$ cat src/rtl/bpsk_pkg.sv
// Shared types and sine table generator for the BPSK transmit path.
// Table entries are round-to-nearest of A*sin(k*45deg) with A = 2^(width-1)-1.
package bpsk_pkg;

   typedef enum logic {IDLE, SEND} tx_state_t;

   localparam int LUT_DEPTH = 8;
   localparam int PHASE_W   = $clog2(LUT_DEPTH);

   function automatic int sine_lut(input logic [PHASE_W-1:0] idx, input int width);
      longint amp;
      longint diag;
      amp  = (longint'(1) << (width - 1)) - 64'sd1;
      // sin(45deg) in micro-units, rounded half up; amp is always positive
      diag = (amp * 64'sd707107 + 64'sd500000) / 64'sd1000000;
      case (idx)
         3'd0, 3'd4: sine_lut = 0;
         3'd1, 3'd3: sine_lut = int'(diag);
         3'd2:       sine_lut = int'(amp);
         3'd5, 3'd7: sine_lut = -int'(diag);
         default:    sine_lut = -int'(amp);
      endcase
   endfunction

endpackage

$ cat src/rtl/bpsk_sine_lut.sv
// Combinational carrier table: phase index to signed sample, zero latency,
// no flow control.
module bpsk_sine_lut
   import bpsk_pkg::*;
#(
   parameter int DATA_WIDTH = 5
) (
   input  logic [PHASE_W-1:0]           phase,
   output logic signed [DATA_WIDTH-1:0] sample
);

   always_comb begin
      sample = DATA_WIDTH'(sine_lut(phase, DATA_WIDTH));
   end

endmodule

$ cat src/rtl/bpsk_tx_modulator.sv
// BPSK modulator: each accepted bit becomes CYCLES_PER_SYMBOL signed carrier periods, one sample per
// sample_en, output registered 1 cycle; bit_ready only in IDLE or on a symbol's last strobe.
module bpsk_tx_modulator
   import bpsk_pkg::*;
#(
   parameter int DATA_WIDTH        = 5,
   parameter int CYCLES_PER_SYMBOL = 4
) (
   input  logic                         clk,
   input  logic                         rst,
   input  logic                         bit_in,
   input  logic                         bit_valid,
   output logic                         bit_ready,
   input  logic                         sample_en,
   output logic signed [DATA_WIDTH-1:0] sample_out,
   output logic                         sample_valid,
   output logic                         busy
);

   localparam int CYC_W = (CYCLES_PER_SYMBOL > 1) ? $clog2(CYCLES_PER_SYMBOL) : 1;
   localparam logic [CYC_W-1:0]   CYC_LAST   = CYC_W'(CYCLES_PER_SYMBOL - 1);
   localparam logic [PHASE_W-1:0] PHASE_LAST = PHASE_W'(LUT_DEPTH - 1);

   tx_state_t                    state_q, state_d;
   logic [PHASE_W-1:0]           phase_q, phase_d;
   logic [CYC_W-1:0]             cyc_q, cyc_d;
   logic                         sym_q, sym_d;
   logic signed [DATA_WIDTH-1:0] sample_out_q, sample_out_d;
   logic                         sample_valid_q, sample_valid_d;

   logic signed [DATA_WIDTH-1:0] lut_sample;
   logic                         last_sample;
   logic                         accept;

   bpsk_sine_lut #(
      .DATA_WIDTH(DATA_WIDTH)
   ) u_lut (
      .phase  (phase_q),
      .sample (lut_sample)
   );

   assign last_sample = (phase_q == PHASE_LAST) && (cyc_q == CYC_LAST);
   assign bit_ready   = !rst && ((state_q == IDLE) || (sample_en && last_sample));
   assign accept      = bit_valid && bit_ready;

   always_comb begin
      state_d        = state_q;
      phase_d        = phase_q;
      cyc_d          = cyc_q;
      sym_d          = sym_q;
      sample_out_d   = sample_out_q;
      sample_valid_d = sample_en;

      case (state_q)
         IDLE: begin
            if (sample_en) begin
               sample_out_d = '0;
            end
            if (accept) begin
               sym_d   = bit_in;
               phase_d = '0;
               cyc_d   = '0;
               state_d = SEND;
            end
         end
         SEND: begin
            if (sample_en) begin
               sample_out_d = sym_q ? lut_sample : -lut_sample;
               phase_d      = phase_q + PHASE_W'(1);
               if (phase_q == PHASE_LAST) begin
                  cyc_d = cyc_q + CYC_W'(1);
               end
               // Chain straight into the next symbol so the carrier has no gap
               if (last_sample) begin
                  cyc_d   = '0;
                  phase_d = '0;
                  if (accept) begin
                     sym_d = bit_in;
                  end else begin
                     state_d = IDLE;
                  end
               end
            end
         end
         default: state_d = IDLE;
      endcase
   end

   always_ff @(posedge clk) begin
      if (rst) begin
         state_q        <= IDLE;
         phase_q        <= '0;
         cyc_q          <= '0;
         sym_q          <= 1'b0;
         sample_out_q   <= '0;
         sample_valid_q <= 1'b0;
      end else begin
         state_q        <= state_d;
         phase_q        <= phase_d;
         cyc_q          <= cyc_d;
         sym_q          <= sym_d;
         sample_out_q   <= sample_out_d;
         sample_valid_q <= sample_valid_d;
      end
   end

   assign sample_out   = sample_out_q;
   assign sample_valid = sample_valid_q;
   assign busy         = (state_q == SEND);

endmodule
$ cat config.mk
export PLATFORM = ihp-sg13g2
export DESIGN_NAME = bpsk_tx_modulator
export DESIGN_NICKNAME = d
export VERILOG_FILES = /design/src/rtl/bpsk_pkg.sv /design/src/rtl/bpsk_sine_lut.sv /design/src/rtl/bpsk_tx_modulator.sv
export SDC_FILE = /design/constraint.sdc
export NUM_CORES = 1
export LEC_CHECK = 0
export CORE_AREA = 18 18 81 84
export CTS_CLUSTER_SIZE = 4
export DETAILED_ROUTE_END_ITERATION = 10
export DIE_AREA = 0 0 99 102
export DONT_BUFFER_PORTS = 1
export PLACE_DENSITY = 0.43
export SLEW_MARGIN = 15
export SYNTH_ARGS = -nofsm -noshare
export SYNTH_HDL_FRONTEND = slang
export SYNTH_SLANG_ARGS = --single-unit
$ cat constraint.sdc
create_clock -name clk -period 1.2 [get_ports clk]
set_input_delay 0.18 -clock clk [delete_from_list [all_inputs] [get_ports clk]]
set_output_delay 0.18 -clock clk [all_outputs]
set_load 0.05 [all_outputs]
After elaboration in Yosys (flattened, before gate mapping)
Cells that the tools add are included.
W data, S select, Z words.
- flip-flop bits (word level): 13
- bits in latches: 0
- memory bits (writable): 0
- ROM bits: 0
- input port bits: 5
- output and inout bits: 8
- logic and storage cells: 58
- memories: 0
- $add $sub $neg: 3
- $mul: 0
- div/mod/pow operators: 0
- $lt $le $gt $ge: 0
- equal/unequal tests: 12
- shift-type cells: 0
- muxes and demuxes: 22
- bitwise gates (word level): 1
- reductions and logical operators: 14
- operators with widths (cell ; count):
    $pmux W5 S4 ; 1
    $mux W5 ; 3
    $pmux W5 S2 ; 1
    $eq A3 B3 Y1 const B ; 3
    $mux W3 ; 3
    $mux W2 ; 4
    $eq A3 B2 Y1 const B ; 2
    $mux W1 ; 6
    $ne A2 B2 Y1 const B ; 3
    $pmux W3 S2 ; 1
    $reduce_and A2 Y1 ; 3
    $reduce_or A2 Y1 ; 3
    $neg A5 Y5 ; 1
    $logic_and A1 B1 Y1 ; 4
    $pmux W1 S2 ; 2
    $pmux W2 S2 ; 1
    $add A3 B1 Y3 const B ; 1
    $eq A3 B1 Y1 const B ; 1
    $logic_not A3 Y1 ; 1
    $ne A3 B1 Y1 const B ; 1
    $reduce_and A3 Y1 ; 1
    $add A2 B1 Y2 const B ; 1
    $eq A2 B2 Y1 const B ; 1
    $ne A2 B1 Y1 const B ; 1
    3 further kinds ; 3

Longest topological paths before layout
Gate-level depths: netlist (run 1).
- word-level depth: 10
- depth in mapped cells: 5
- depth with buffers taken out: 4

By module
Synthesis (run 1) repeated with hierarchy kept, for this count alone.
- cell total of the unflattened synthesis: 87
- area total of the unflattened synthesis: 1335.3 um^2
- modules (own cells, without submodules) (module ; instances ; cells each ; area an instance (um^2) ; sequential area each (um^2)):
    bpsk_tx_modulator ; 1 ; 80 ; 1273.6 ; 636.9
    bpsk_sine_lut ; 1 ; 7 ; 61.7 ; 0.0

Worst setup path before layout (run 1)
OpenSTA, ideal clock, no wires.
- kind: register -> output
- start point: register phase_q[0]
- end point: output port bit_ready
- arrival: 936 ps
- required time: 1020 ps
- path slack: 84 ps
- cell stages (with the launch flop): 4
- path buffers: 0
- cell sequence: dfrbpq_1 > nand3_1 > o21ai_1 > nor2b_1
- cells in the longest elaborated chain, start to end: 5
- RTL lines (what ; line ; text):
    start, declared ; bpsk_tx_modulator.sv:25 ; logic [PHASE_W-1:0] phase_q, phase_d;
    start signal, assigned ; bpsk_tx_modulator.sv:99 ; phase_q <= phase_d;
    $eq A3 B3 Y1 ; bpsk_tx_modulator.sv:42 ; assign last_sample = (phase_q == PHASE_LAST) && (cyc_q == CYC_LAST);
    $logic_and A1 B1 Y1 ; bpsk_tx_modulator.sv:42 ;
    $logic_and A1 B1 Y1 ; bpsk_tx_modulator.sv:43 ; assign bit_ready = !rst && ((state_q == IDLE) || (sample_en && last_sample));
    $logic_or A1 B1 Y1 ; bpsk_tx_modulator.sv:43 ;
    $logic_and A1 B1 Y1 ; bpsk_tx_modulator.sv:43 ;
    end, declared ; bpsk_tx_modulator.sv:13 ; output logic bit_ready,
Every way passes these cells.

Worst setup path in the final report (run 1)
- start point: register phase_q[1]
- end point: output port bit_ready
Same word-level chain as after synthesis.

==> flow_metrics.env, run 1 <==
export IMPL_post_synth_main_area_contributors="dfrbpq_1 (54%), a21oi_1 (10%), nor2_1 (5.3%)"
export IMPL_worst_hold_startpoint="rst"
export IMPL_average_cell_area_after_synthesis_um2=16.2
export IMPL_yosys_area_share_simple_pct=17.5
export IMPL_total_standard_cell_area_after_synthesis_um2=1090
export IMPL_synth_mux_area_fraction_pct=0
export IMPL_placedInstanceArea_um2=1190
export IMPL_period_minus_slack_ns=1.08
export IMPL_wire_per_inst_um=21.0
export IMPL_holdWs_ns=0.0549
export IMPL_ys_warnings_count=1
export IMPL_synthToLayoutAreaGrowth_pct=13.2
export IMPL_pre_cts_ws_ns=0.255
export IMPL_ys_ff_latch=12
export IMPL_synth_compound_area_share_pct=18.2
export IMPL_setup_tns_final_ns=0
export IMPL_well_tap_count=0
export IMPL_seq_power_share_pct=75.8
export IMPL_setup_viol=0
export IMPL_skew_ns=0.00242
export IMPL_sw_ratio_pct=16.3
export IMPL_worstReg2RegEnd="cyc_q[1]$_SDFFE_PP0P_"
export IMPL_port_buffers=0
export IMPL_antennaDiodeCount=0
export IMPL_first_global_vias=472
export IMPL_clock_power_share_pct=18.0
export IMPL_postLayoutSetupSlackWorst_ns=0.118
export IMPL_die_w_um=99
export IMPL_remaining_antenna_violation_count=0
export IMPL_critical_path_arrival_ns=0.90
export IMPL_placementRows=17
export IMPL_clock_tree_buffer_depth=2
export IMPL_sequential_cell_area_um2=590
export IMPL_cts_buffers_inserted=3
export IMPL_post_synth_most_frequent_cells="a21oi_1 (12), dfrbpq_1 (12), nor2_1 (8)"
export IMPL_power_report_internal_total_mw=0.612
export IMPL_critical_path_max_stage_delay_ns=0.22
export IMPL_post_synth_num_cell_types=19
export IMPL_layout_cell_area_non_filler_um2=1230
export IMPL_type_of_the_worst_setup_path="flop to primary output"
export IMPL_drc_violations_left=0
export IMPL_min_delay_path_class="primary input to flop"
export IMPL_ctsRootBufferMaster="buf_2"
export IMPL_fin_nets=92
export IMPL_fanout_violations=0
export IMPL_max_capacitance_violation_total=0
export IMPL_grt_pass1_wl_um=2920
export IMPL_gr_usage_all_layers_pct=2.75
export IMPL_worstSetupEndpointType="primary output"
export IMPL_fin_crit_sh_pct=90.2
export IMPL_tritoncts_num_sinks=12
export IMPL_main_combinational_cell_family_by_area_after_synthesis="compound AO/OA/AOI/OAI gates"
export IMPL_synth_sequential_area_ratio_pct=54.0
export IMPL_power_combinational_fraction_pct=6.2
export IMPL_die_height_um=102
export IMPL_slew_at_the_pin_closest_to_its_max_slew_limit_ns=0.250
export IMPL_worst_r2r_setup_slack_ns=0.25
export IMPL_nFillCells=289
export IMPL_globalRouteOverflowTotal=0
export IMPL_post_synth_top_area_fraction_pct=54.0
export IMPL_h_tree_levels=1
export IMPL_peakVddDrop_v=0.00305
export IMPL_floorplan_die_area_um2=10100
export IMPL_cp_buffers_inverters=1
export IMPL_power_density_cell_area_nw_per_um2=593
export IMPL_timing_critical_path_fanout_max=5
export IMPL_synth_area_leader_cell="dfrbpq_1"
export IMPL_crit_reg2reg_launch="phase_q[0]$_SDFFE_PP0P_"
export IMPL_yosys_most_used_dff="dfrbpq_1"
export IMPL_timing_fmax_ghz=0.924
export IMPL_route_final_wire_length_um=1780
export IMPL_synthCells=67
export IMPL_route_detailed_vias_per_inst=5.51
export IMPL_grt_max_degree=14
export IMPL_crit_path_top_delay_cell="dfrbpq_2"
export IMPL_vias=468
export IMPL_multi_input_area_um2=421
export IMPL_synthXorXnorAreaFrac_pct=2.67
export IMPL_grt_setup_unrepaired="false"
export IMPL_insertion_delay_ns=0.17
export IMPL_cp_required_ns=1.02
export IMPL_worst_r2r_cell_count=5
export IMPL_hold_path_end="busy$_SDFF_PP0_"
export IMPL_cts_clk_slew_worst_paths_ns=0.07
export IMPL_drive_above_1_share_pct=8.24
export IMPL_initial_core_util_pct=27.1
export IMPL_floorplan_io_pins=13
export IMPL_post_layout_total_power_mw=0.731
export IMPL_drt_pass1_iterations=3
export IMPL_report_final_slew_viol_count=0
export IMPL_leakagePower_nw=173
export IMPL_timing_critical_path_from_type="flop"
export IMPL_hold_viol_final=0
export IMPL_place_detailed_hpwl_um=1420
export IMPL_placer_congestion=0.459
export IMPL_dominant_delay_contributor_by_cell_family_on_the_critical_path="simple AND/OR/NAND/NOR gates"
export IMPL_cts_tree="done"
export IMPL_initial_antenna_violation_count=0
export IMPL_status="finished clean"
export IMPL_startpoint_of_the_most_critical_setup_path="phase_q[1]$_SDFFE_PP0P_"
export IMPL_timing_slew_headroom_pct=90.0
export IMPL_crit_chain="nand3_1 -> o21ai_1 -> nor2b_2 -> buf_8"
export IMPL_whs_path_depth=1
export IMPL_dr_first_iter_drc_count=11
export IMPL_power_switching_mw=0.119
export IMPL_placeableCoreArea_um2=4010
## kinds of logic after synthesis
kind of cell | count (synthesis)
other | 1
buffers and inverters | 10
AOI/OAI and AO/OA | 21
DFF | 12
xor gates and xnor gates | 2
and+or+nand+nor | 21
## per-stage QoR
step / std cells / utilization [%]
floorplan: 78 / -
global placement: 81 / 29.7
detailed placement: 81 / 29.7
CTS: 84 / 30.4
global route: 85 / 30.7
finish: 85 / 30.7
## worst register-to-register path, stage by stage (launching register included)
cell and delay (ns):
dfrbpq_1 0.20, buf_1 0.15, and4_1 0.24, a21oi_1 0.09, o21ai_1 0.10, a21oi_1 0.07
## area by class of cell
type                    count  share of cell area, %
tie cells                  12                   7.07
repair buffers              7                   5.60
multi-input cells          44                   34.2
flip-flops and latches     12                   47.9
inverters                   7                   3.09
clock buffers               3                   2.21
## routing by layer
layer	up-vias	GRT usage (%)	wire, µm
Metal5	-	0	0
Metal4	0	0	0
Metal3	0	4.42	807
Metal2	203	6.82	975
Metal1	265	-	-
## sequential cells by signal (all words and copies together), names as in the netlist
| signal | count |
|---|---|
| cyc_q | 2 |
| sym_q | 1 |
| sample_valid | 1 |
| sample_out | 4 |
| busy | 1 |
| phase_q | 3 |
## placed cells by master, fill, tap and decap left out
cell      count
dfrbpq_2      1
dfrbpq_1     11
xnor2_1       2
buf_8         1
buf_2         4
nand2_1       1
and4_1        1
nand4_1       2
nor3_1        2
o21ai_1       6
a21oi_1      12
nand3_1       3
tiehi        12
nor2b_2       1
inv_1         7
nand2b_1      1
nand3b_1      2
a22oi_1       2
a21o_1        1
nor2_1        8
buf_1         5
## power by group through the flow
stage / combinational, mW / sequential (mW) / clock [mW]
after global placement: 0.0443 / 0.565 / 0
after detailed placement: 0.0441 / 0.565 / 0
after global routing: 0.0507 / 0.552 / 0.158
final: 0.0451 / 0.554 / 0.132
after floorplan: 0.0341 / 0.567 / 0
after CTS: 0.0443 / 0.553 / 0.142
## how the worst max path moves through the flow
| stage | to | slack (ns) | depth (start not counted) |
|---|---|---|---|
| after detailed placement | bit_ready | 0.26 | 4 |
| after CTS | bit_ready | 0.04 | 4 |
| after global routing | bit_ready | 0.02 | 4 |
| after global placement | cyc_q[1]$_SDFFE_PP0P_ | 0.27 | 5 |
| final | bit_ready | 0.12 | 4 |
| after floorplan | bit_ready | 0.08 | 3 |
## what timing repair did
| item | in CTS | in global routing |
|---|---|---|
| endpoints found under the setup margin | 0 | 1 |
| setup buffers | 0 | 1 |
| hold buffers | 0 | 0 |
| endpoints found under the hold margin | 0 | 0 |
| resized for setup | 0 | 2 |
No activity file was read; power rests on OpenSTA's default activity.
==> inputs of run 2 (changes only) <==
--- a/config.mk
+++ b/config.mk
@@ -5,12 +5,14 @@
 export SDC_FILE = /design/constraint.sdc
 export NUM_CORES = 1
 export LEC_CHECK = 0
+export CELL_PAD_IN_SITES_DETAIL_PLACEMENT = 1
+export CELL_PAD_IN_SITES_GLOBAL_PLACEMENT = 1
 export CORE_AREA = 18 18 81 84
 export CTS_CLUSTER_SIZE = 4
 export DETAILED_ROUTE_END_ITERATION = 10
 export DIE_AREA = 0 0 99 102
 export DONT_BUFFER_PORTS = 1
-export PLACE_DENSITY = 0.43
+export PLACE_DENSITY = 0.52
 export SLEW_MARGIN = 15
 export SYNTH_ARGS = -nofsm -noshare
 export SYNTH_HDL_FRONTEND = slang
==> flow_metrics.env, run 2 (synthesis results as in run 1) <==
export IMPL_status="finished clean"
export IMPL_vias=476
export IMPL_synthToLayoutAreaGrowth_pct=14.7
export IMPL_type_of_the_worst_setup_path="flop to primary output"
export IMPL_power_density_cell_area_nw_per_um2=584
export IMPL_first_global_vias=487
export IMPL_placer_congestion=0.451
export IMPL_crit_chain="nand3_1 -> o21ai_1 -> nor2b_2 -> buf_4"
export IMPL_die_height_um=102
export IMPL_worstSetupEndpointType="primary output"
export IMPL_critical_path_max_stage_delay_ns=0.23
export IMPL_cp_buffers_inverters=1
export IMPL_wire_per_inst_um=21.2
export IMPL_placementRows=17
export IMPL_nFillCells=307
export IMPL_grt_setup_unrepaired="false"
export IMPL_critical_path_arrival_ns=0.91
export IMPL_peakVddDrop_v=0.00224
export IMPL_grt_max_degree=14
export IMPL_leakagePower_nw=166
export IMPL_dr_first_iter_drc_count=16
export IMPL_globalRouteOverflowTotal=0
export IMPL_seq_power_share_pct=76.2
export IMPL_timing_critical_path_from_type="flop"
export IMPL_route_final_wire_length_um=1870
export IMPL_die_w_um=99
export IMPL_cts_tree="done"
export IMPL_period_minus_slack_ns=1.09
export IMPL_fin_nets=95
export IMPL_remaining_antenna_violation_count=0
export IMPL_largest_reg_flops=4
export IMPL_drt_pass1_iterations=4
export IMPL_gr_usage_all_layers_pct=2.81
export IMPL_h_tree_levels=1
export IMPL_place_detailed_hpwl_um=1410
export IMPL_floorplan_die_area_um2=10100
export IMPL_initial_antenna_violation_count=0
export IMPL_timing_slew_headroom_pct=89.3
export IMPL_grt_pass1_wl_um=3020
export IMPL_max_capacitance_violation_total=0
export IMPL_drc_violations_left=0
export IMPL_insertion_delay_ns=0.17
export IMPL_drive_above_1_share_pct=10.2
export IMPL_dominant_delay_contributor_by_cell_family_on_the_critical_path="simple AND/OR/NAND/NOR gates"
export IMPL_post_layout_total_power_mw=0.729
export IMPL_timing_fmax_ghz=0.916
export IMPL_fanout_violations=0
export IMPL_min_delay_path_class="primary input to flop"
export IMPL_port_buffers=0
export IMPL_sw_ratio_pct=16.2
export IMPL_power_switching_mw=0.118
export IMPL_tritoncts_num_sinks=12
export IMPL_placeableCoreArea_um2=4010
export IMPL_hold_viol_final=0
export IMPL_mostFrequentLayoutCells="a21oi_1 (12), tiehi (12), dfrbpq_1 (9), nor2_1 (8), buf_1 (8)"
export IMPL_well_tap_count=0
export IMPL_ctsRootBufferMaster="buf_2"
export IMPL_setup_viol=0
export IMPL_initial_core_util_pct=27.1
export IMPL_cts_hold_buf=0
export IMPL_fin_crit_sh_pct=91.0
export IMPL_cts_buffers_inserted=3
export IMPL_slew_at_the_pin_closest_to_its_max_slew_limit_ns=0.269
export IMPL_sequential_cell_area_um2=593
export IMPL_cp_required_ns=1.02
export IMPL_floorplan_io_pins=13
export IMPL_multi_input_area_um2=421
export IMPL_antennaDiodeCount=0
export IMPL_power_combinational_fraction_pct=5.9
export IMPL_clock_power_share_pct=17.9
export IMPL_worst_r2r_setup_slack_ns=0.25
export IMPL_crit_path_top_delay_cell="dfrbpq_1"
export IMPL_power_report_internal_total_mw=0.611
export IMPL_setup_tns_final_ns=0
export IMPL_timing_critical_path_fanout_max=5
export IMPL_skew_ns=0.00178
export IMPL_route_detailed_vias_per_inst=5.41
export IMPL_report_final_slew_viol_count=0
export IMPL_clock_tree_buffer_depth=2
export IMPL_cts_clk_slew_worst_paths_ns=0.07
-- run 2: final timing paths --
kind / to / start / cells past startpoint
hold reg to reg: sample_out[3]$_SDFFE_PP0P_ / sample_out[3]$_SDFFE_PP0P_ / 2
setup / recovery: bit_ready / cyc_q[0]$_SDFFE_PP0P_ / 4
setup reg to reg: sample_out[3]$_SDFFE_PP0P_ / busy$_SDFF_PP0_ / 4
hold / removal: sym_q$_SDFFE_PP0P_ / rst / 1
-- run 2: cell type report --
class	count	share of cell area (%)
flip-flops and latches	12	47.5
tie cells	12	6.98
repair buffers	10	6.54
clock buffers	3	2.18
inverters	7	3.05
multi-input cells	44	33.7
-- run 2: per-layer routing --
metal / routed length [µm] / global-route usage [%] / part of all wire (%) / vias up
Metal1: - / - / - / 268
Metal2: 1130 / 7.66 / 61 / 206
Metal4: 3 / 0.0470 / 0.16 / 0
Metal3: 732 / 3.90 / 39 / 2
Metal5: 0 / 0 / 0 / -
-- run 2: repair_timing --
item / CTS / global route
pin swaps: 0 / 3
resized for setup: 1 / 3
setup buffers: 0 / 5
hold endpoints to repair: 0 / 0
endpoints found under the setup margin: 1 / 1
-- run 2: worst reg2reg max path: stages (launching register included) --
cell and delay (ns):
dfrbpq_1 0.27, inv_1 0.13, nor3_1 0.26, nand2b_1 0.11, a21oi_1 0.07
-- run 2: metrics by stage --
step	instances	hold WS (ns)	utilization [%]	instance area (µm²)	setup WS, ns
2_1_floorplan	78	0.233	-	1170	0.0842
3_3_place_gp	80	0.240	29.3	1180	0.217
3_5_place_dp	80	0.242	29.3	1180	0.207
4_1_cts	83	0.0536	30.0	1200	0.0377
5_1_grt	88	0.0477	31.1	1250	0.00124
6_report	88	0.0558	31.1	1250	0.108
-- run 2: power by group through the flow --
stage / sequential, mW / clock (mW) / combinational [mW]
2_1_floorplan: 0.567 / 0 / 0.0341
3_3_place_gp: 0.566 / 0 / 0.0404
3_5_place_dp: 0.566 / 0 / 0.0405
4_1_cts: 0.555 / 0.139 / 0.0407
5_1_grt: 0.554 / 0.152 / 0.0488
6_report: 0.555 / 0.131 / 0.0433
==> inputs of run 3 (changes only) <==
--- a/config.mk
+++ b/config.mk
@@ -5,6 +5,7 @@
 export SDC_FILE = /design/constraint.sdc
 export NUM_CORES = 1
 export LEC_CHECK = 0
+export ABC_AREA = 1
 export CELL_PAD_IN_SITES_DETAIL_PLACEMENT = 1
 export CELL_PAD_IN_SITES_GLOBAL_PLACEMENT = 1
 export CORE_AREA = 18 18 81 84
@@ -12,7 +13,8 @@
 export DETAILED_ROUTE_END_ITERATION = 10
 export DIE_AREA = 0 0 99 102
 export DONT_BUFFER_PORTS = 1
-export PLACE_DENSITY = 0.52
+export MAX_ROUTING_LAYER = Metal4
+export PLACE_DENSITY = 0.54
 export SLEW_MARGIN = 15
 export SYNTH_ARGS = -nofsm -noshare
 export SYNTH_HDL_FRONTEND = slang
==> flow_metrics.env, run 3 <==
export IMPL_status="finished clean"
export IMPL_dr_first_iter_drc_count=13
export IMPL_grt_setup_unrepaired="false"
export IMPL_port_buffers=0
export IMPL_layout_cells_most_common="nand2_1"
export IMPL_fin_cells=95
export IMPL_average_cell_area_after_synthesis_um2=15.2
export IMPL_route_detailed_vias_per_inst=5.34
export IMPL_total_standard_cell_area_after_synthesis_um2=1140
export IMPL_post_synth_num_cell_types=20
export IMPL_report_final_slew_viol_count=0
export IMPL_place_detailed_hpwl_um=1560
export IMPL_remaining_antenna_violation_count=0
export IMPL_power_density_cell_area_nw_per_um2=671
export IMPL_setup_viol=0
export IMPL_placer_congestion=0.591
export IMPL_min_delay_path_class="primary input to flop"
export IMPL_layout_cell_area_non_filler_um2=1290
export IMPL_drive_above_1_share_pct=17.9
export IMPL_nFillCells=310
export IMPL_synth_sequential_area_ratio_pct=51.6
export IMPL_synth_area_leader_cell="dfrbpq_1"
export IMPL_die_w_um=99
export IMPL_cp_required_ns=1.27
export IMPL_worstSetupEndpointType="flop"
export IMPL_well_tap_count=0
export IMPL_postLayoutSetupSlackWorst_ns=0.123
export IMPL_startpoint_of_the_most_critical_setup_path="phase_q[2]$_SDFFE_PP0P_"
export IMPL_route_metal3_wl_um=996
export IMPL_cts_tree="done"
export IMPL_skew_ns=0.000280
export IMPL_critical_path_arrival_ns=1.14
export IMPL_timing_fmax_ghz=0.929
export IMPL_wire_per_inst_um=20.3
export IMPL_ys_ff_latch=12
export IMPL_slew_at_the_pin_closest_to_its_max_slew_limit_ns=0.239
export IMPL_insertion_delay_ns=0.17
export IMPL_globalRouteOverflowTotal=0
export IMPL_gr_usage_all_layers_pct=4.15
export IMPL_post_synth_top_area_fraction_pct=51.6
export IMPL_grt_max_degree=9
export IMPL_die_height_um=102
export IMPL_cts_hold_buf=0
export IMPL_fin_nets=102
export IMPL_mostFrequentLayoutCells="nand2_1 (13), tiehi (12), dfrbpq_1 (9), inv_1 (8), a21oi_1 (7)"
export IMPL_synthToLayoutAreaGrowth_pct=13.5
export IMPL_floorplan_die_area_um2=10100
export IMPL_initial_core_util_pct=28.4
export IMPL_synthCells=75
export IMPL_multi_input_area_um2=468
export IMPL_period_minus_slack_ns=1.08
export IMPL_placeableCoreArea_um2=4010
export IMPL_crit_reg2reg_launch="phase_q[2]$_SDFFE_PP0P_"
export IMPL_drt_pass1_iterations=2
export IMPL_post_synth_most_frequent_cells="nand2_1 (13), dfrbpq_1 (12), inv_1 (8)"
export IMPL_max_capacitance_violation_total=0
export IMPL_clock_tree_buffer_depth=2
export IMPL_yosys_most_used_dff="dfrbpq_1"
export IMPL_placedInstanceArea_um2=1240
export IMPL_timing_slew_headroom_pct=90.5
export IMPL_worst_hold_startpoint="rst"
export IMPL_vias=507
export IMPL_cts_buffers_inserted=3
export IMPL_wl_metal2_um=934
export IMPL_largest_reg_flops=4
export IMPL_detailroute_wirelength_metal4_um=0
export IMPL_initial_antenna_violation_count=0
export IMPL_peakVddDrop_v=0.00194
export IMPL_drc_violations_left=0
export IMPL_leakagePower_nw=162
export IMPL_ys_warnings_count=1
export IMPL_pre_cts_ws_ns=0.0929
export IMPL_synth_most_common_cell="nand2_1"
export IMPL_placementRows=17
export IMPL_floorplan_io_pins=13
export IMPL_route_final_wire_length_um=1930
export IMPL_fin_crit_sh_pct=89.7
export IMPL_h_tree_levels=1
export IMPL_type_of_the_worst_setup_path="flop to flop"
export IMPL_sequential_cell_area_um2=593
export IMPL_first_global_vias=572
export IMPL_tritoncts_num_sinks=12
export IMPL_antennaDiodeCount=0
export IMPL_ctsRootBufferMaster="buf_2"
export IMPL_numPlacedInstances=90
export IMPL_timing_critical_path_fanout_max=5
export IMPL_post_synth_main_area_contributors="dfrbpq_1 (52%), nand2_1 (8.3%), a21oi_1 (5.6%)"
export IMPL_fanout_violations=0
export IMPL_holdWs_ns=0.0576
export IMPL_grt_pass1_wl_um=3280
export IMPL_hold_viol_final=0
export IMPL_setup_tns_final_ns=0
export IMPL_cts_clk_slew_worst_paths_ns=0.07
export IMPL_timing_critical_path_from_type="flop"
-- run 3: final timing paths --
check / end / slack [ns] / cells after the start
min: busy$_SDFF_PP0_ / 0.06 / 1
max: phase_q[1]$_SDFFE_PP0P_ / 0.12 / 8
min reg2reg: sample_out[3]$_SDFFE_PP0P_ / 0.31 / 2
max reg2reg: phase_q[1]$_SDFFE_PP0P_ / 0.12 / 8
-- run 3: metal layers --
layer	track usage, %	part of all wire [%]	up-vias
Metal5	-	0	-
Metal4	0	0	0
Metal3	5.35	52	0
Metal2	6.77	48	225
Metal1	-	-	282
-- run 3: area by class of cell --
| type | instances | share of cell area [%] |
|---|---|---|
| clock buffers | 3 | 2.10 |
| inverters | 9 | 4.21 |
| multi-input cells | 51 | 36.2 |
| flip-flops and latches | 12 | 45.9 |
| tie cells | 12 | 6.73 |
| repair buffers | 8 | 4.91 |
-- run 3: metrics by stage --
step	total power, mW	utilization (%)
2_1_floorplan	0.713	-
3_3_place_gp	0.741	31.0
3_5_place_dp	0.742	31.0
4_1_cts	0.872	31.7
5_1_grt	0.907	32.3
6_report	0.868	32.3
-- run 3: cells by family (layout without fill, tap and decap cells) --
| logic type | count (synthesis) | count (layout) | synth area share, % |
|---|---|---|---|
| simple gates | 35 | 35 | 26.4 |
| compound gates | 14 | 14 | 11.6 |
| flops | 12 | 12 | 51.6 |
| buf+inv | 11 | 20 | 6.69 |
| other cells | 1 | 12 | 0.637 |
| xor+xnor | 1 | 1 | 1.27 |
| mux | 1 | 1 | 1.75 |
-- run 3: report_power, final --
part           switching [mW]  internal, mW
Clock                  0.0816        0.0501
Sequential             0.0264         0.578
Combinational          0.0813        0.0501
Total                   0.189         0.678
-- run 3: critical path, cell delays in order, from the launching register on --
cell	delay (ns)
dfrbpq_2	0.21
nand3_1	0.10
nand2_2	0.08
nand4_1	0.18
buf_2	0.13
a21oi_2	0.10
nand2_1	0.07
o21ai_1	0.05
nor2b_1	0.05
-- run 3: repair_timing --
item                                    4_1_cts  5_1_grt
hold endpoints to repair                      0        0
endpoints found under the setup margin        0        4
gates resized for setup                       0        4
setup buffers                                 0        2
